===== config.mk =====
export PLATFORM = ihp-sg13g2
export DESIGN_NAME = vx_dispatch_responder
export DESIGN_NICKNAME = d
export VERILOG_FILES = /design/src/rtl/vx_dispatch_responder.sv
export SDC_FILE = /design/constraint.sdc
export NUM_CORES = 1
export LEC_CHECK = 0
export CAP_MARGIN = 20
export CORE_MARGIN = 20
export CORE_UTILIZATION = 25
export CTS_BUF_LIST = sg13g2_buf_4
export DETAILED_ROUTE_END_ITERATION = 8
export DONT_BUFFER_PORTS = 1
export HOLD_SLACK_MARGIN = 0.08
export PLACE_DENSITY = 0.37
export SLEW_MARGIN = 20
export SYNTH_ARGS = -nofsm -noshare
export SYNTH_HDL_FRONTEND = slang
export SYNTH_SLANG_ARGS = --single-unit

===== constraint.sdc =====
create_clock -name clk -period 6.72 [get_ports clk]
set_input_delay 1.344 -clock clk [delete_from_list [all_inputs] [get_ports clk]]
set_output_delay 1.344 -clock clk [all_outputs]
set_load 0.005 [all_outputs]

===== src/rtl/vx_dispatch_responder.sv =====
// vx_dispatch_responder: accepts one warp-wide ALU request at a time, splits it
// into NUM_THREADS/NUM_LANES lane packets issued one per cycle, and returns each
// packet on the wb_* port exactly LATENCY cycles after it issues.
// Optional build macro VX_PKT_SKIP_EN: packets whose thread-mask slice is all
// zero are skipped entirely; the default build issues every packet in order.
module vx_dispatch_responder #(
    parameter int NUM_THREADS = 4,
    parameter int NUM_LANES   = 2,
    parameter int LATENCY     = 2,
    parameter int XLEN        = 32,
    parameter int NR_BITS     = 5,
    parameter int NW_WIDTH    = 2,
    parameter int UUID_WIDTH  = 44,
    parameter int PID_W       = ((NUM_THREADS / NUM_LANES) > 1) ? $clog2(NUM_THREADS / NUM_LANES) : 1
) (
    input  logic                        clk,
    input  logic                        reset,
    input  logic                        disp_valid,
    output logic                        disp_ready,
    input  logic [UUID_WIDTH-1:0]       disp_uuid,
    input  logic [NW_WIDTH-1:0]         disp_wis,
    input  logic [NUM_THREADS-1:0]      disp_tmask,
    input  logic [XLEN-1:0]             disp_PC,
    input  logic                        disp_wb,
    input  logic [NR_BITS-1:0]          disp_rd,
    input  logic [1:0]                  disp_op,
    input  logic [NUM_THREADS*XLEN-1:0] disp_rs1_data,
    input  logic [NUM_THREADS*XLEN-1:0] disp_rs2_data,
    output logic                        wb_valid,
    output logic [UUID_WIDTH-1:0]       wb_uuid,
    output logic [NW_WIDTH-1:0]         wb_wis,
    output logic [NUM_LANES-1:0]        wb_tmask,
    output logic [XLEN-1:0]             wb_PC,
    output logic [NR_BITS-1:0]          wb_rd,
    output logic [PID_W-1:0]            wb_pid,
    output logic [NUM_LANES*XLEN-1:0]   wb_data,
    output logic                        wb_sop,
    output logic                        wb_eop
);

    localparam int P = NUM_THREADS / NUM_LANES;

    typedef enum logic {IDLE, SEND} state_e;

    typedef struct packed {
        logic [UUID_WIDTH-1:0]       uuid;
        logic [NW_WIDTH-1:0]         wis;
        logic [NUM_THREADS-1:0]      tmask;
        logic [XLEN-1:0]             pc;
        logic                        wb;
        logic [NR_BITS-1:0]          rd;
        logic [1:0]                  op;
        logic [NUM_THREADS*XLEN-1:0] rs1;
        logic [NUM_THREADS*XLEN-1:0] rs2;
    } req_t;

    typedef struct packed {
        logic                      valid;
        logic [UUID_WIDTH-1:0]     uuid;
        logic [NW_WIDTH-1:0]       wis;
        logic [NUM_LANES-1:0]      tmask;
        logic [XLEN-1:0]           pc;
        logic [NR_BITS-1:0]        rd;
        logic [PID_W-1:0]          pid;
        logic [NUM_LANES*XLEN-1:0] data;
        logic                      sop;
        logic                      eop;
    } beat_t;

    state_e                    state_q, state_d;
    logic [PID_W-1:0]          pid_q, pid_d;
    logic                      sop_q, sop_d;
    req_t                      req_q, req_d;
    beat_t                     pipe_q [LATENCY];

    logic [PID_W-1:0]          firstPid;
    logic [PID_W-1:0]          nextPid;
    logic                      hasNext;
    logic                      lastPkt;
    logic                      issue;
    logic                      fire;
    beat_t                     issueBeat;
    logic [NUM_LANES-1:0]      tmaskSh;
    logic [NUM_LANES*XLEN-1:0] rs1Sh;
    logic [NUM_LANES*XLEN-1:0] rs2Sh;
    logic [XLEN-1:0]           opA;
    logic [XLEN-1:0]           opB;
    logic [XLEN-1:0]           res;

`ifdef VX_PKT_SKIP_EN
    // Find the first nonzero packet of the incoming request and the next nonzero packet after pid_q
    always_comb begin
        firstPid = '0;
        nextPid  = pid_q;
        hasNext  = 1'b0;
        for (int p = P - 1; p >= 0; p--) begin
            if (|disp_tmask[p*NUM_LANES +: NUM_LANES]) begin
                firstPid = PID_W'(p);
            end
            if ((|req_q.tmask[p*NUM_LANES +: NUM_LANES]) && (p > int'(pid_q))) begin
                nextPid = PID_W'(p);
                hasNext = 1'b1;
            end
        end
    end
`else
    // Walk every packet in order; an all-zero mask still yields exactly one packet
    always_comb begin
        firstPid = '0;
        nextPid  = pid_q + PID_W'(1);
        hasNext  = (int'(pid_q) != P - 1) && (|req_q.tmask);
    end
`endif

    // Handshake and next-state: accept in IDLE or on the last packet so requests chain without a bubble
    always_comb begin
        state_d    = state_q;
        pid_d      = pid_q;
        sop_d      = sop_q;
        req_d      = req_q;
        issue      = (state_q == SEND);
        lastPkt    = issue && !hasNext;
        disp_ready = !reset && ((state_q == IDLE) || lastPkt);
        fire       = disp_valid && disp_ready;
        if (issue) begin
            pid_d = nextPid;
            sop_d = 1'b0;
            if (lastPkt) begin
                state_d = IDLE;
            end
        end
        if (fire) begin
            req_d.uuid  = disp_uuid;
            req_d.wis   = disp_wis;
            req_d.tmask = disp_tmask;
            req_d.pc    = disp_PC;
            req_d.wb    = disp_wb;
            req_d.rd    = disp_rd;
            req_d.op    = disp_op;
            req_d.rs1   = disp_rs1_data;
            req_d.rs2   = disp_rs2_data;
            pid_d       = firstPid;
            sop_d       = 1'b1;
            state_d     = SEND;
        end
    end

    // Build the packet issued this cycle: select the pid's lanes and apply the ALU op, masking idle lanes
    always_comb begin
        tmaskSh         = NUM_LANES'(req_q.tmask >> (int'(pid_q) * NUM_LANES));
        rs1Sh           = (NUM_LANES*XLEN)'(req_q.rs1 >> (int'(pid_q) * NUM_LANES * XLEN));
        rs2Sh           = (NUM_LANES*XLEN)'(req_q.rs2 >> (int'(pid_q) * NUM_LANES * XLEN));
        opA             = '0;
        opB             = '0;
        res             = '0;
        issueBeat       = '0;
        issueBeat.valid = issue && req_q.wb;
        issueBeat.uuid  = req_q.uuid;
        issueBeat.wis   = req_q.wis;
        issueBeat.tmask = tmaskSh;
        issueBeat.pc    = req_q.pc;
        issueBeat.rd    = req_q.rd;
        issueBeat.pid   = pid_q;
        issueBeat.sop   = sop_q;
        issueBeat.eop   = lastPkt;
        for (int l = 0; l < NUM_LANES; l++) begin
            opA = rs1Sh[l*XLEN +: XLEN];
            opB = rs2Sh[l*XLEN +: XLEN];
            case (req_q.op)
                2'd0:    res = opA + opB;
                2'd1:    res = opA - opB;
                2'd2:    res = opA & opB;
                default: res = opA ^ opB;
            endcase
            issueBeat.data[l*XLEN +: XLEN] = tmaskSh[l] ? res : '0;
        end
    end

    // Control state register; reset drops any request in progress
    always_ff @(posedge clk) begin
        if (reset) begin
            state_q <= IDLE;
            pid_q   <= '0;
            sop_q   <= 1'b0;
        end else begin
            state_q <= state_d;
            pid_q   <= pid_d;
            sop_q   <= sop_d;
        end
    end

    // Latched request payload; only meaningful while a request is in flight
    always_ff @(posedge clk) begin
        req_q <= req_d;
    end

    // Fixed-latency writeback pipeline; only valid bits are cleared so reset kills in-flight beats
    always_ff @(posedge clk) begin
        if (reset) begin
            for (int i = 0; i < LATENCY; i++) begin
                pipe_q[i].valid <= 1'b0;
            end
        end else begin
            pipe_q[0] <= issueBeat;
            for (int i = 1; i < LATENCY; i++) begin
                pipe_q[i] <= pipe_q[i-1];
            end
        end
    end

    assign wb_valid = pipe_q[LATENCY-1].valid && !reset;
    assign wb_uuid  = pipe_q[LATENCY-1].uuid;
    assign wb_wis   = pipe_q[LATENCY-1].wis;
    assign wb_tmask = pipe_q[LATENCY-1].tmask;
    assign wb_PC    = pipe_q[LATENCY-1].pc;
    assign wb_rd    = pipe_q[LATENCY-1].rd;
    assign wb_pid   = pipe_q[LATENCY-1].pid;
    assign wb_data  = pipe_q[LATENCY-1].data;
    assign wb_sop   = pipe_q[LATENCY-1].sop;
    assign wb_eop   = pipe_q[LATENCY-1].eop;

endmodule


; ---- Yosys cells after proc, flatten, opt, wreduce, memory -nomap -nowiden
; Memory sizes are Yosys's and may differ from the RTL's.
; Index checks and enable logic that the tools add are counted.
[classes]
n_addsub = 5
mul = 0
n_div = 0
magnitude_cmp = 0
eq_ne = 2
shifts = 3
mux = 14
bitwise = 8
n_reduce_logical = 13
[ops]
columns = cell, count
row1 = right shift 128 x 7 -> 64 bit, 2
row2 = case mux 32 bit (3 select lines), 2
row3 = adder 32 bit, 2
row4 = bitwise AND 32 bit, 2
row5 = 2-to-1 mux 32 bit, 2
row6 = subtractor 32 bit, 2
row7 = bitwise XOR 32 bit, 2
row8 = 2-to-1 mux 1 bit, 10
row9 = logical AND 1 bit, 6
row10 = OR reduction 4 bit, 1
row11 = right shift 4 x 2 -> 2 bit, 1
row12 = "equality test 2 x 1 -> 1 bit, second input constant", 1
row13 = "equality test 2 bit, second input constant", 1
row14 = logical NOT 1 bit, 2
row15 = logical NOT 2 bit, 1
row16 = inverter 1 bit, 2
row17 = OR 1 bit, 2
row18 = nonzero test 2 bit, 1
row19 = OR reduction 2 bit, 1
row20 = "adder 1 bit, second input constant", 1
row21 = logical OR 1 bit, 1
[totals]
regBits = 349
latch_bits = 0
mem_bits_rw = 306
romBits = 0
inputBits = 349
out_inout_bits = 154
elab_cells = 58
memories = 1
[mem_list]
columns = name, depth, word_bits, rd, rd_clocked_by_memory_dff, write_ports, line_no
row1 = pipe_q, 2, 153, 2, 0, 2, 74  ; beat_t pipe_q [LATENCY];

; ---- Logic depth before layout (Yosys ltp)
; Gate-level depths: netlist of the first run.
[logic_depth]
depth_word = 8
mapped_depth = 28
mapped_depth_nobuf = 19

; ---- Least setup slack after synthesis of the first run
; Ideal clock, no wire load.
[synth_path]
kind = flip-flop to output port
startpoint = reg pid_q
endpoint = out disp_ready
arrival_ns = 1.847
required_ns = 5.376
setup_slack_ns = 3.529
path_stages_with_launch = 15
n_path_buf = 12
cell_sequence = dfrbpq_1 buf_16 buf_16 buf_16 buf_16 buf_8 buf_4 buf_4 buf_4 buf_1 buf_2 buf_2 buf_1 nor2_1 a21oi_1
[synth_via]
elab_chain_len = 6
[synth_rtl]
columns = item, line_no
row1 = start: declaration, 71  ; logic [PID_W-1:0] pid_q, pid_d;
row2 = start signal: assignment, 187  ; pid_q <= pid_d;
row3 = inverter 1 bit, 111  ; hasNext = (int'(pid_q) != P - 1) && (|req_q.tmask);
row4 = logical AND 1 bit, 111
row5 = logical NOT 1 bit, 122  ; lastPkt = issue && !hasNext;
row6 = logical AND 1 bit, 122
row7 = logical OR 1 bit, 123  ; disp_ready = !reset && ((state_q == IDLE) || lastPkt);
row8 = logical AND 1 bit, 123
row9 = end: declaration, 19  ; output logic disp_ready,
; No other way between the ends.

==> impl_results.md, run 1 <==
* Hold-fix buffers at CTS at 0
* Remaining DRCs at 0
* Hold crit path type: flip-flop to flip-flop
* Reg-to-Reg Start: pid_q
* Syn Inst Count at between 3,000 and 4,000
* Antenna Nets Post-Route at 0
* Hold WS at around 0.28 ns
* Total congestion overflow at 0
* Clock Latency Late Sink at between 0.6 and 0.7 ns
* Crit path launch type: flip-flop
* Clock Tree Root: buf_4
* Leak Pwr at 12,100 nW
* Worst path bufs/invs at 8
* CTS H-tree depth at 5
* Reg-to-reg critical path endpoint: pipe_q[0][65]
* CTS tree: built
* Initial Utilization at between 20% and 30%
* Crit path depth at 26
* RSZ-0062 raised after global routing: no
* Post-Syn Area at ~65,000 µm²
* P per Cell Area at 181 nW/µm²
* Share of post-route cells with drive strength above 1 at approximately 6.3%
* Finish-stage setup viols at 0
* Fillers at approximately 17,000
* Vias per inst at roughly 5.9
* Core Area at 259,000 µm²
* Clk pin slew, worst setup/hold paths at around 0.05 ns
* Max frequency at a little under 200 MHz
* # Taps at 0
* Final Hold Viols at 0
* Die Area at 304,000 µm²
* Worst Path Required at approximately 7.3 ns
* Syn Area/Cell at roughly 19 µm²
* YS warnings at 1
* Initial antenna violation count at 7
* Setup TNS at 0 ns
* Slowest Stage Delay on Critical Path at approximately 0.34 ns
* Crit-path max FO at 8
* Reg2reg setup slack at roughly 1.6 ns
* Register bit total from synthesis at 655
* CP endpoint kind: flip-flop
* Worst Setup Path Type: flip-flop to flip-flop
* Site Rows at 134
* Placed cell area at ~67,000 µm²
* Final Skew at between 0.05 and 0.06 ns
* Total GRT Usage at 6.76%
* Worst EP arrival at 5.62 ns
* CP max stage cell: a221oi_1
* Register area share after synthesis at between 40 and 50%
* IO Pins at a little over 500
* # Post-CTS Setup Buffers at 0
* RePlAce Congestion at 0.525
* Slew @ Worst Pin at approximately 0.7 ns
* I/O Buffers at 0
* First-pass GRT wire length at approximately 220,000 µm
* Largest net degree at the start of global routing at 315
* ANT cells at 0
* Max_cap viols at 0
* Area Growth Syn to Fin at 7.87%
* Routed length on Metal2 at between 60,000 and 70,000 µm
* Failing checks: fanout limit
* WL final at 162,000 µm
* Die Span X at around 550 µm
* Iter 0 DRT Violations at between 900 and 1,000
* Slew HR at 71.5%
* DR top layer: Metal5
* CTS buffer count at roughly 180
* DP HPWL at 129,000 µm
* Die height at 551 µm
* Nets at between 4,000 and 5,000
* CTS max path bufs at 4
* R2R cell count at 26
* Hold Path Stages at 1
* Pre-Repair DR Iteration Count at 5
* Metal3 routed wirelength at 91,800 µm
* Metal4 wire length at 1500 µm
* Clk sinks at 655
* Vias at about 24,000
* Max Slew Vio Count at 0
* CP Launch Point: pid_q
* Run status: finished, violations left
* PostCTS Resize Cnt at 0
* Top Family by Delay on Critical Path: buffers and inverters
* WL/cell at 39.1 µm
* Tcrit/Tclk final at approximately three quarters
* Synth unique cells at 38
* Post-route minimum period at 5.09 ns
* Max-fanout violation count at 1
* Fin area at 70,600 µm²
* Final Util at 27.2%
* Worst vdd rail ir drop at between 2 and 3 mV
* Vias in the first global route at between 20,000 and 30,000
* Crit path capture: pipe_q[0][65]
## synth_stat cells (all sizes together)
library cell | n | area share [%]
tiehi | 1 | 0.011
nand2 | 208 | 2.3
and4 | 6 | 0.13
xnor2 | 115 | 2.6
xor2 | 44 | 0.98
nand3 | 77 | 1.1
dfrbpq | 655 | 49
nor2b | 32 | 0.45
a21oi | 193 | 2.8
mux2 | 710 | 20
inv | 41 | 0.35
a22oi | 43 | 0.71
buf | 501 | 6.5
or3 | 10 | 0.19
or2 | 26 | 0.36
nor2 | 209 | 2.3
a21o | 47 | 0.91
and2 | 85 | 1.2
nand2b | 44 | 0.61
or4 | 12 | 0.27
nand4 | 19 | 0.32
nor4 | 24 | 0.55
nand3b | 7 | 0.14
a221oi | 65 | 1.4
nor3 | 83 | 1.3
and3 | 16 | 0.31
o21ai | 248 | 3.4
## routing by layer
layer   global-route usage (%)  vias up
Metal1                       -    13100
Metal2                    12.8    11000
Metal3                    14.0      236
Metal4                 0.00949        8
Metal5                       0        -
## final cells by class
type	instances	area, µm²	share of cell area (%)
Tie cell	655	4750	6.74
Sequential cell	655	32100	45.5
Clock inverter	66	421	0.597
Timing Repair Buffer	211	1550	2.19
Inverter	41	229	0.324
Clock buffer	187	2710	3.85
Multi-Input combinational cell	2323	28800	40.8
## worst min path at each step
stage / start / end
detailed placement: pipe_q[0][152] / pipe_q[0][305]
global placement: pipe_q[0][152] / pipe_q[0][305]
finish: req_q[263] / pipe_q[0][152]
floorplan: pipe_q[0][152] / pipe_q[0][305]
global route: pipe_q[0][20] / pipe_q[0][173]
CTS: req_q[263] / pipe_q[0][152]
## metrics by stage
stage	worst slack (ns)	total power [mW]	std cells
global route	1.20	13.7	4138
detailed placement	1.64	10.8	3885
CTS	1.59	13.0	4138
floorplan	3.53	9.86	4175
global placement	1.77	10.8	3885
finish	1.63	12.8	4138
## flip-flops by register name (all words and copies together), names as in the netlist
name / count
issue: 1
issueBeat: 83
pid_q: 1
pipe_q: 306
req_q: 263
sop_q: 1
## layout by cell type, fill, tap and decap left out, drive strengths merged
| cell type | instances |
|---|---|
| dfrbpq | 655 |
| or3 | 10 |
| a21o | 47 |
| mux2 | 710 |
| nor3 | 83 |
| o21ai | 248 |
| or2 | 26 |
| a21oi | 193 |
| inv | 107 |
| a22oi | 43 |
| nor4 | 24 |
| nor2 | 209 |
| and4 | 6 |
| nand2b | 44 |
| and3 | 16 |
| xnor2 | 115 |
| nand2 | 208 |
| nor2b | 32 |
| nand3b | 7 |
| nand3 | 77 |
| and2 | 85 |
| xor2 | 44 |
| nand4 | 19 |
| or4 | 12 |
| tiehi | 655 |
| buf | 398 |
| a221oi | 65 |
## worst register-to-register path, delay by kind of cell, from the launching register on
kind	cells	stage delay, ns
compound gates	6	1.24
xor+xnor	1	0.21
buf+inv	8	1.50
flops	1	0.27
mux	3	0.67
simple gates	8	1.04
## report_power, final
group / internal (mW) / switching, mW
clock: 1.06 / 1.13
sequential: 6.65 / 0.612
combinational: 1.49 / 1.82
total: 9.20 / 3.56
## logic make-up (layout without fill, tap and decap cells)
kind of cell	count (synthesis)	after routing	synth area share, %
AND/OR/NAND/NOR	858	858	11.5
multiplexers	710	710	19.7
flip-flops	655	655	49.1
AO/OA/AOI/OAI	596	596	9.31
buffers and inverters	542	505	6.90
XOR/XNOR	159	159	3.53
other	1	655	0.0111
Power figures use the tool's default switching activity.
==> run 2, diff against run 1 <==
- ABC_AREA: unset -> 1
- clock period: 6.72 -> 5.2 ns (I/O delays scaled with it)
==> impl_results.md, run 2 <==
* Run status: finished, violations left (unchanged)
* Failing checks: fanout limit (unchanged)
* Largest Register: pipe_q (unchanged)
* Hold WS at 0.264 ns (was 0.276 ns)
* Initial antenna violation count at 10 (was 7)
* Max reg flops at 306 (unchanged)
* Clk sinks at 655 (unchanged)
* Die Span X at 530 µm (was 551 µm)
* Worst Path Required at 5.73 ns (was 7.25 ns)
* Synth area leader: dfrbpq_1 (unchanged)
* Reg-to-reg critical path endpoint: pipe_q[0][33] (was pipe_q[0][65])
* Leak Pwr at 10,900 nW (was 12,100 nW)
* Worst Setup Slack, final at 0.858 ns (was 1.63 ns)
* PostCTS Resize Cnt at 0 (unchanged)
* WL final at 147,000 µm (was 162,000 µm)
* Critical Path Most Common Cell: nand2_2
* CTS tree: built (unchanged)
* Layout Cells excl Fill at 4,398 (was 4,138)
* Syn Area/Cell at 16.4 µm² (was 18.6 µm²)
* R2R cell count at 36 (was 26)
* Register bit total from synthesis at 655 (unchanged)
* CP max stage cell: nand4_1 (was a221oi_1)
* Worst vdd rail ir drop at 3.93 mV (was 2.70 mV)
* YS warnings at 1 (unchanged)
* Total GRT Usage at 6.71% (was 6.76%)
* Vias at 23,100 (was 24,400)
* Site Rows at 128 (was 134)
* Finish-stage setup viols at 0 (unchanged)
* # Post-CTS Setup Buffers at 0 (unchanged)
* Slew @ Worst Pin at 0.544 ns (was 0.714 ns)
* Top cells by area, synth: dfrbpq_1 54%, mux2_1 9.4%, nand2_1 5.9% (was dfrbpq_1 49%, mux2_1 20%, buf_1 4.3%)
* Commonest cells post-synth: 655 x dfrbpq_1, 486 x nand2_1, 407 x inv_1, 345 x a21oi_1, 320 x o21ai_1 (was 710 x mux2_1, 655 x dfrbpq_1, 384 x buf_1, 248 x o21ai_1, 206 x nor2_1)
* Clock network fraction of total power at 20.6% (was 17.2%)
* Max Slew Vio Count at 0 (unchanged)
* CP endpoint kind: flip-flop (unchanged)
* Post-Syn Area at 60,000 µm² (was 65,400 µm²)
* Reg2reg setup slack at 0.86 ns (was 1.63 ns)
* Commonest register cell after synthesis: dfrbpq_1 (unchanged)
* Share of post-route cells with drive strength above 1 at 6.41% (was 6.33%)
* Vias per inst at 5.25 (was 5.89)
* RSZ-0062 raised after global routing: no (unchanged)
* Sequential power share at 61.1% (was 56.9%)
* Vias in the first global route at 24,700 (was 26,300)
* Clock Latency Late Sink at 0.68 ns (about the same)
* Syn Inst Count at 3,659 (was 3,521)
* Die Area at 281,000 µm² (was 304,000 µm²)
* Worst Setup Path Type: flip-flop to flip-flop (unchanged)
* First-pass GRT wire length at 206,000 µm (was 224,000 µm)
* DP HPWL at 115,000 µm (was 129,000 µm)
* WL/cell at 33.4 µm (was 39.1 µm)
* Tcrit/Tclk final at 83.5% (was 75.7%)
* DP Worst Slack at 0.732 ns (was 1.64 ns)
* Clock Tree Root: buf_4 (unchanged)
* Worst EP arrival at 4.87 ns (was 5.62 ns)
* Remaining DRCs at 0 (unchanged)
* Max_cap viols at 0 (unchanged)
* Max-fanout violation count at 1 (unchanged)
* Final Skew at 0.0436 ns (was 0.0543 ns)
* Register area share after synthesis at 53.5% (was 49.1%)
* Post-route minimum period at 4.34 ns (was 5.09 ns)
* Final Hold Viols at 0 (unchanged)
* Area Growth Syn to Fin at 10.5% (was 7.87%)
* Clk pin slew, worst setup/hold paths at 0.05 ns (about the same)
* Psw at 3.41 mW (was 3.56 mW)
* Hold Path Stages at 1 (unchanged)
* Largest net degree at the start of global routing at 393 (was 315)
* Design Power at 13.9 mW (was 12.8 mW)
* CTS max path bufs at 4 (unchanged)
* Iter 0 DRT Violations at 710 (was 926)
* Antenna Nets Post-Route at 0 (unchanged)
* Switching share of power at 24.5% (was 27.9%)
* I/O Buffers at 0 (unchanged)
* Total congestion overflow at 0 (unchanged)
* Crit path capture: pipe_q[0][33] (was pipe_q[0][65])
* Core Area at 237,000 µm² (was 259,000 µm²)
* Internal at 10.5 mW (was 9.20 mW)
* CP Launch Point: pid_q (unchanged)
* Nets at 4,662 (was 4,418)
* Cell with the most instances after synthesis: dfrbpq_1 (was mux2_1)
* Pre-Repair DR Iteration Count at 5 (unchanged)
* RePlAce Congestion at 0.529 (was 0.525)
* Setup TNS at 0 ns (unchanged)
* Max frequency at 230 MHz (was 197 MHz)
* Sequential Area at 32,100 µm² (unchanged)
* Reg-to-Reg Start: pid_q (unchanged)
* DP Cell Count at 4,128 (was 3,885)
* CTS H-tree depth at 5 (unchanged)
* Yosys top cell area share at 53.5% (was 49.1%)
* Hold-fix buffers at CTS at 0 (unchanged)
* Crit-path max FO at 8 (unchanged)
* Crit path launch type: flip-flop (unchanged)
* IO Pins at 503 (unchanged)
* ANT cells at 0 (unchanged)
* Multi-input gate area at 22,600 µm² (was 28,800 µm²)
* Slowest Stage Delay on Critical Path at 0.29 ns (was 0.34 ns)
* Most frequent cells in the layout: 655 x dfrbpq_1, 655 x tiehi, 486 x nand2_1 (was 710 x mux2_1, 655 x dfrbpq_1, 655 x tiehi)
* CTS buffer count at 183 (was 182)
* Slew HR at 78.3% (was 71.5%)
* P per Cell Area at 210 nW/µm² (was 181 nW/µm²)
* Initial Utilization at 25.3% (about the same)
* Synth unique cells at 35 (was 38)
* Comb power frac at 18.3% (was 25.9%)
* Fillers at 16,200 (was 17,400)
* # Taps at 0 (unchanged)
* Die height at 530 µm (was 551 µm)
* Hold crit path type: flip-flop to flip-flop (unchanged)
[run 2: cell types whose count changed after synthesis, moves of 42 or more]
| cell | change |
|---|---|
| a21oi_1 | +167 |
| a221oi_1 | -64 |
| and2_1 | -68 |
| buf_1 | -76 |
| inv_1 | +367 |
| mux2_1 | -400 |
| nand2_1 | +281 |
| nand2b_1 | +42 |
| nor2_1 | +71 |
| nor3_1 | -64 |
| o21ai_1 | +72 |
| xnor2_1 | -53 |
[run 2: layer usage]
layer | routed length [µm] | share of wire [%] | track usage [%]
Metal5 | 129 | 0.088 | 0
Metal4 | 802 | 0.55 | 0
Metal3 | 81100 | 55 | 13.5
Metal2 | 64700 | 44 | 13.2
[run 2: stage by stage]
| stage | utilization, % | cell area [µm²] |
|---|---|---|
| after floorplan | - | 64700 |
| after global placement | 26.6 | 63000 |
| after detailed placement | 26.6 | 63000 |
| after CTS | 28.0 | 66300 |
| after global routing | 28.0 | 66300 |
| final | 28.0 | 66300 |
[run 2: worst max-delay path: cells and delay by family, from the launching register on]
kind            cells  cell delay (ns)
simple gates       25             2.59
compound gates      4             0.50
flops               1             0.21
xor+xnor            2             0.30
buf+inv             5             0.65
[run 2: power by group through the flow]
stage / Combinational, mW / Sequential (mW) / Clock, mW
floorplan: 2.19 / 8.31 / 0
global placement: 2.57 / 8.63 / 0
detailed placement: 2.57 / 8.63 / 0
CTS: 2.59 / 8.55 / 2.96
global route: 2.94 / 8.61 / 3.23
finish: 2.55 / 8.48 / 2.87
[run 2: logic make-up (layout without fill, tap and decap cells)]
kind of cell | Yosys count | after routing | share of synthesized area [%]
compound gates | 760 | 760 | 12.1
xor+xnor | 69 | 69 | 1.67
buf+inv | 780 | 865 | 8.79
flops | 655 | 655 | 53.5
mux | 310 | 310 | 9.38
other cells | 1 | 655 | 0.0121
simple gates | 1084 | 1084 | 14.6
[run 2: worst min-delay path by stage]
stage	start	end	slack, ns
global route	pipe_q[0][152]	pipe_q[0][305]	0.27
finish	pipe_q[0][152]	pipe_q[0][305]	0.26
CTS	pipe_q[0][152]	pipe_q[0][305]	0.27
floorplan	pipe_q[0][152]	pipe_q[0][305]	0.25
detailed placement	pipe_q[0][152]	pipe_q[0][305]	0.26
global placement	pipe_q[0][152]	pipe_q[0][305]	0.26
[run 2: final cells by class]
type / count / area share (%)
flip-flops and latches: 655 / 48.4
multi-input cells: 2223 / 34.1
tie cells: 655 / 7.17
clock buffers: 189 / 4.14
inverters: 414 / 3.43
repair buffers: 181 / 2.00
clock inverters: 81 / 0.712
==> run 3, diff against run 2 <==
- PLACE_DENSITY: 0.37 -> 0.38
- clock period: 5.2 -> 3.8 ns (I/O delays scaled with it)
==> impl_results.md, run 3 (same netlist as run 2, synthesis figures left out) <==
* Largest Register: pipe_q (unchanged)
* Total congestion overflow at 0 (unchanged)
* Run status: finished, violations left (unchanged)
* Die Area at 281,000 µm² (unchanged)
* Clk sinks at 655 (unchanged)
* CTS H-tree depth at 5 (unchanged)
* Remaining DRCs at 0 (unchanged)
* Nets at 5,343 (was 4,662)
* Hold crit path type: input port to flip-flop (was flip-flop to flip-flop)
* Worst Setup Path Type: flip-flop to flip-flop (unchanged)
* Total GRT Usage at 6.61% (was 6.71%)
* Most common cell after layout, fill and taps aside: tiehi
* Internal at 14.9 mW (was 10.5 mW)
* Max Slew Vio Count at 0 (unchanged)
* Hold endpoint: req_q[23] (was pipe_q[0][305])
* Fin area at 74,400 µm² (was 66,300 µm²)
* Worst Path Required at 4.33 ns (was 5.73 ns)
* Site Rows at 128 (unchanged)
* Psw at 4.92 mW (was 3.41 mW)
* RePlAce Congestion at 0.528 (was 0.529)
* Clock Tree Root: buf_4 (unchanged)
* Core Area at 237,000 µm² (unchanged)
* Slew HR at 81.5% (was 78.3%)
* Comb power frac at 22.2% (was 18.3%)
* DP Cell Count at 4,387 (was 4,128)
* Leak Pwr at 10,500 nW (was 10,900 nW)
* Vias per inst at 5.00 (was 5.25)
* P per Cell Area at 267 nW/µm² (was 210 nW/µm²)
* Die Span X at 530 µm (unchanged)
* WL/cell at 29.3 µm (was 33.4 µm)
* Hold Path Stages at 2 (was 1)
* Largest net degree at the start of global routing at 393 (unchanged)
* DP Worst Slack at -0.0120 ns (was 0.732 ns)
* Vias in the first global route at 25,500 (was 24,700)
* Slowest Stage Delay on Critical Path at 0.25 ns (was 0.29 ns)
* Most frequent cells in the layout: 655 x tiehi, 654 x dfrbpq_1, 523 x buf_1 (was 655 x dfrbpq_1, 655 x tiehi, 486 x nand2_1)
* Max-fanout violation count at 1 (unchanged)
* Initial Utilization at 25.3% (unchanged)
* Clk pin slew, worst setup/hold paths at 0.04 ns (was 0.05 ns)
* Switching share of power at 24.7% (was 24.5%)
* I/O Buffers at 0 (unchanged)
* Antenna Nets Post-Route at 0 (unchanged)
* Reg-to-Reg Start: pid_q (unchanged)
* Min-delay src: disp_rs2_data[23] (was pipe_q[0][152])
* Metal4 wire length at 1320 µm (was 802 µm)
* ANT cells at 0 (unchanged)
* Routed length on Metal2 at 68,300 µm (was 64,700 µm)
* Critical Path Most Common Cell: buf_1 (was nand2_2)
* Reg2reg setup slack at -0.16 ns (was 0.86 ns)
* Layout Cells excl Fill at 5,075 (was 4,398)
* Reg-to-reg critical path endpoint: pipe_q[0][35] (was pipe_q[0][33])
* Iter 0 DRT Violations at 718 (was 710)
* Metal3 routed wirelength at 78,700 µm (was 81,100 µm)
* First-pass GRT wire length at 205,000 µm (was 206,000 µm)
* Die height at 530 µm (unchanged)
* CTS tree: built (unchanged)
* Pre-Repair DR Iteration Count at 5 (unchanged)
* Vias at 25,400 (was 23,100)
* Slew @ Worst Pin at 0.464 ns (was 0.544 ns)
* Worst vdd rail ir drop at 5.65 mV (was 3.93 mV)
* Worst Setup Slack, final at -0.157 ns (was 0.858 ns)
* CTS max path bufs at 4 (unchanged)
* Max frequency at 253 MHz (was 230 MHz)
* CTS buffer count at 182 (was 183)
* Worst EP arrival at 4.49 ns (was 4.87 ns)
* Share of post-route cells with drive strength above 1 at 7.88% (was 6.41%)
* DR top layer: Metal5 (unchanged)
* # Taps at 0 (unchanged)
* CP endpoint kind: flip-flop (unchanged)
* DP HPWL at 116,000 µm (was 115,000 µm)
* Final Hold Viols at 0 (unchanged)
* Max reg flops at 306 (unchanged)
* Finish-stage setup viols at 1 (was 0)
* Final Skew at 0.0363 ns (was 0.0436 ns)
* Tcrit/Tclk final at 104% (was 83.5%)
* WL final at 149,000 µm (was 147,000 µm)
* Crit path launch type: flip-flop (unchanged)
* Placed cell area at 65,100 µm² (was 63,000 µm²)
* RSZ-0062 raised after global routing: yes (was no)
* Area Growth Syn to Fin at 24.0% (was 10.5%)
* R2R cell count at 48 (was 36)
* IO Pins at 503 (unchanged)
* Crit-path max FO at 7 (was 8)
* Clock Latency Late Sink at 0.67 ns (was 0.68 ns)
* Max_cap viols at 0 (unchanged)
* Post-route minimum period at 3.96 ns (was 4.34 ns)
* Sequential power share at 58.4% (was 61.1%)
* Initial antenna violation count at 9 (was 10)
* CP max stage cell: o21ai_1 (was nand4_1)
* Clock network fraction of total power at 19.4% (was 20.6%)
* Failing checks: fanout limit, setup timing (was fanout limit)
-- run 3: what timing repair did --
item / 4_1_cts / 5_1_grt
pin swaps: 7 / 51
hold buffers: 2 / 289
hold endpoints to repair: 2 / 289
gates resized for setup: 4 / 91
setup buffers: 12 / 124
endpoints found under the setup margin: 3 / 15
-- run 3: layout make-up --
type,count,area (µm²)
fillers,15800,163000
flip-flops and latches,655,32100
multi-input cells,2223,22900
repair buffers,863,9150
tie cells,655,4750
clock buffers,187,2710
inverters,414,2280
clock inverters,78,488
-- run 3: worst max-delay path, delay by kind of cell (launching register included) --
family	cells	cell delay (ns)
flops	1	0.19
compound gates	5	0.55
buf+inv	41	2.81
simple gates	2	0.27
-- run 3: power groups by stage --
stage / Sequential [mW] / Clock (mW) / Combinational (mW)
3_3_place_gp: 11.8 / 0 / 3.86
6_report: 11.6 / 3.86 / 4.40
4_1_cts: 11.7 / 4.00 / 3.91
2_1_floorplan: 11.4 / 0 / 3.00
5_1_grt: 11.8 / 4.34 / 5.02
3_5_place_dp: 11.8 / 0 / 3.87
-- run 3: metal layers --
layer   up-vias  GRT usage (%)
Metal4       18         0.0220
Metal3      199           13.1
Metal1    14300              -
Metal2    10900           13.2
Metal5        -              0
-- run 3: per-stage QoR --
step / setup TNS, ns / total power [mW] / hold WS [ns] / util, %
2_1_floorplan: 0 / 14.4 / 0.246 / -
3_3_place_gp: 0 / 15.6 / 0.254 / 27.5
3_5_place_dp: -0.0157 / 15.7 / 0.254 / 27.5
4_1_cts: 0 / 19.6 / 0.0876 / 28.9
5_1_grt: -3.68 / 21.1 / 0.0809 / 31.4
6_report: -0.157 / 19.9 / 0.231 / 31.4
-- run 3: worst max path at each step --
stage          start       endpoint  slack [ns]
2_1_floorplan  pid_q  pipe_q[0][65]        0.57
3_3_place_gp   pid_q  pipe_q[0][31]        0.04
3_5_place_dp   pid_q  pipe_q[0][62]       -0.01
4_1_cts        pid_q  pipe_q[0][33]     0.00002
5_1_grt        pid_q  pipe_q[0][35]       -0.44
6_report       pid_q  pipe_q[0][35]       -0.16
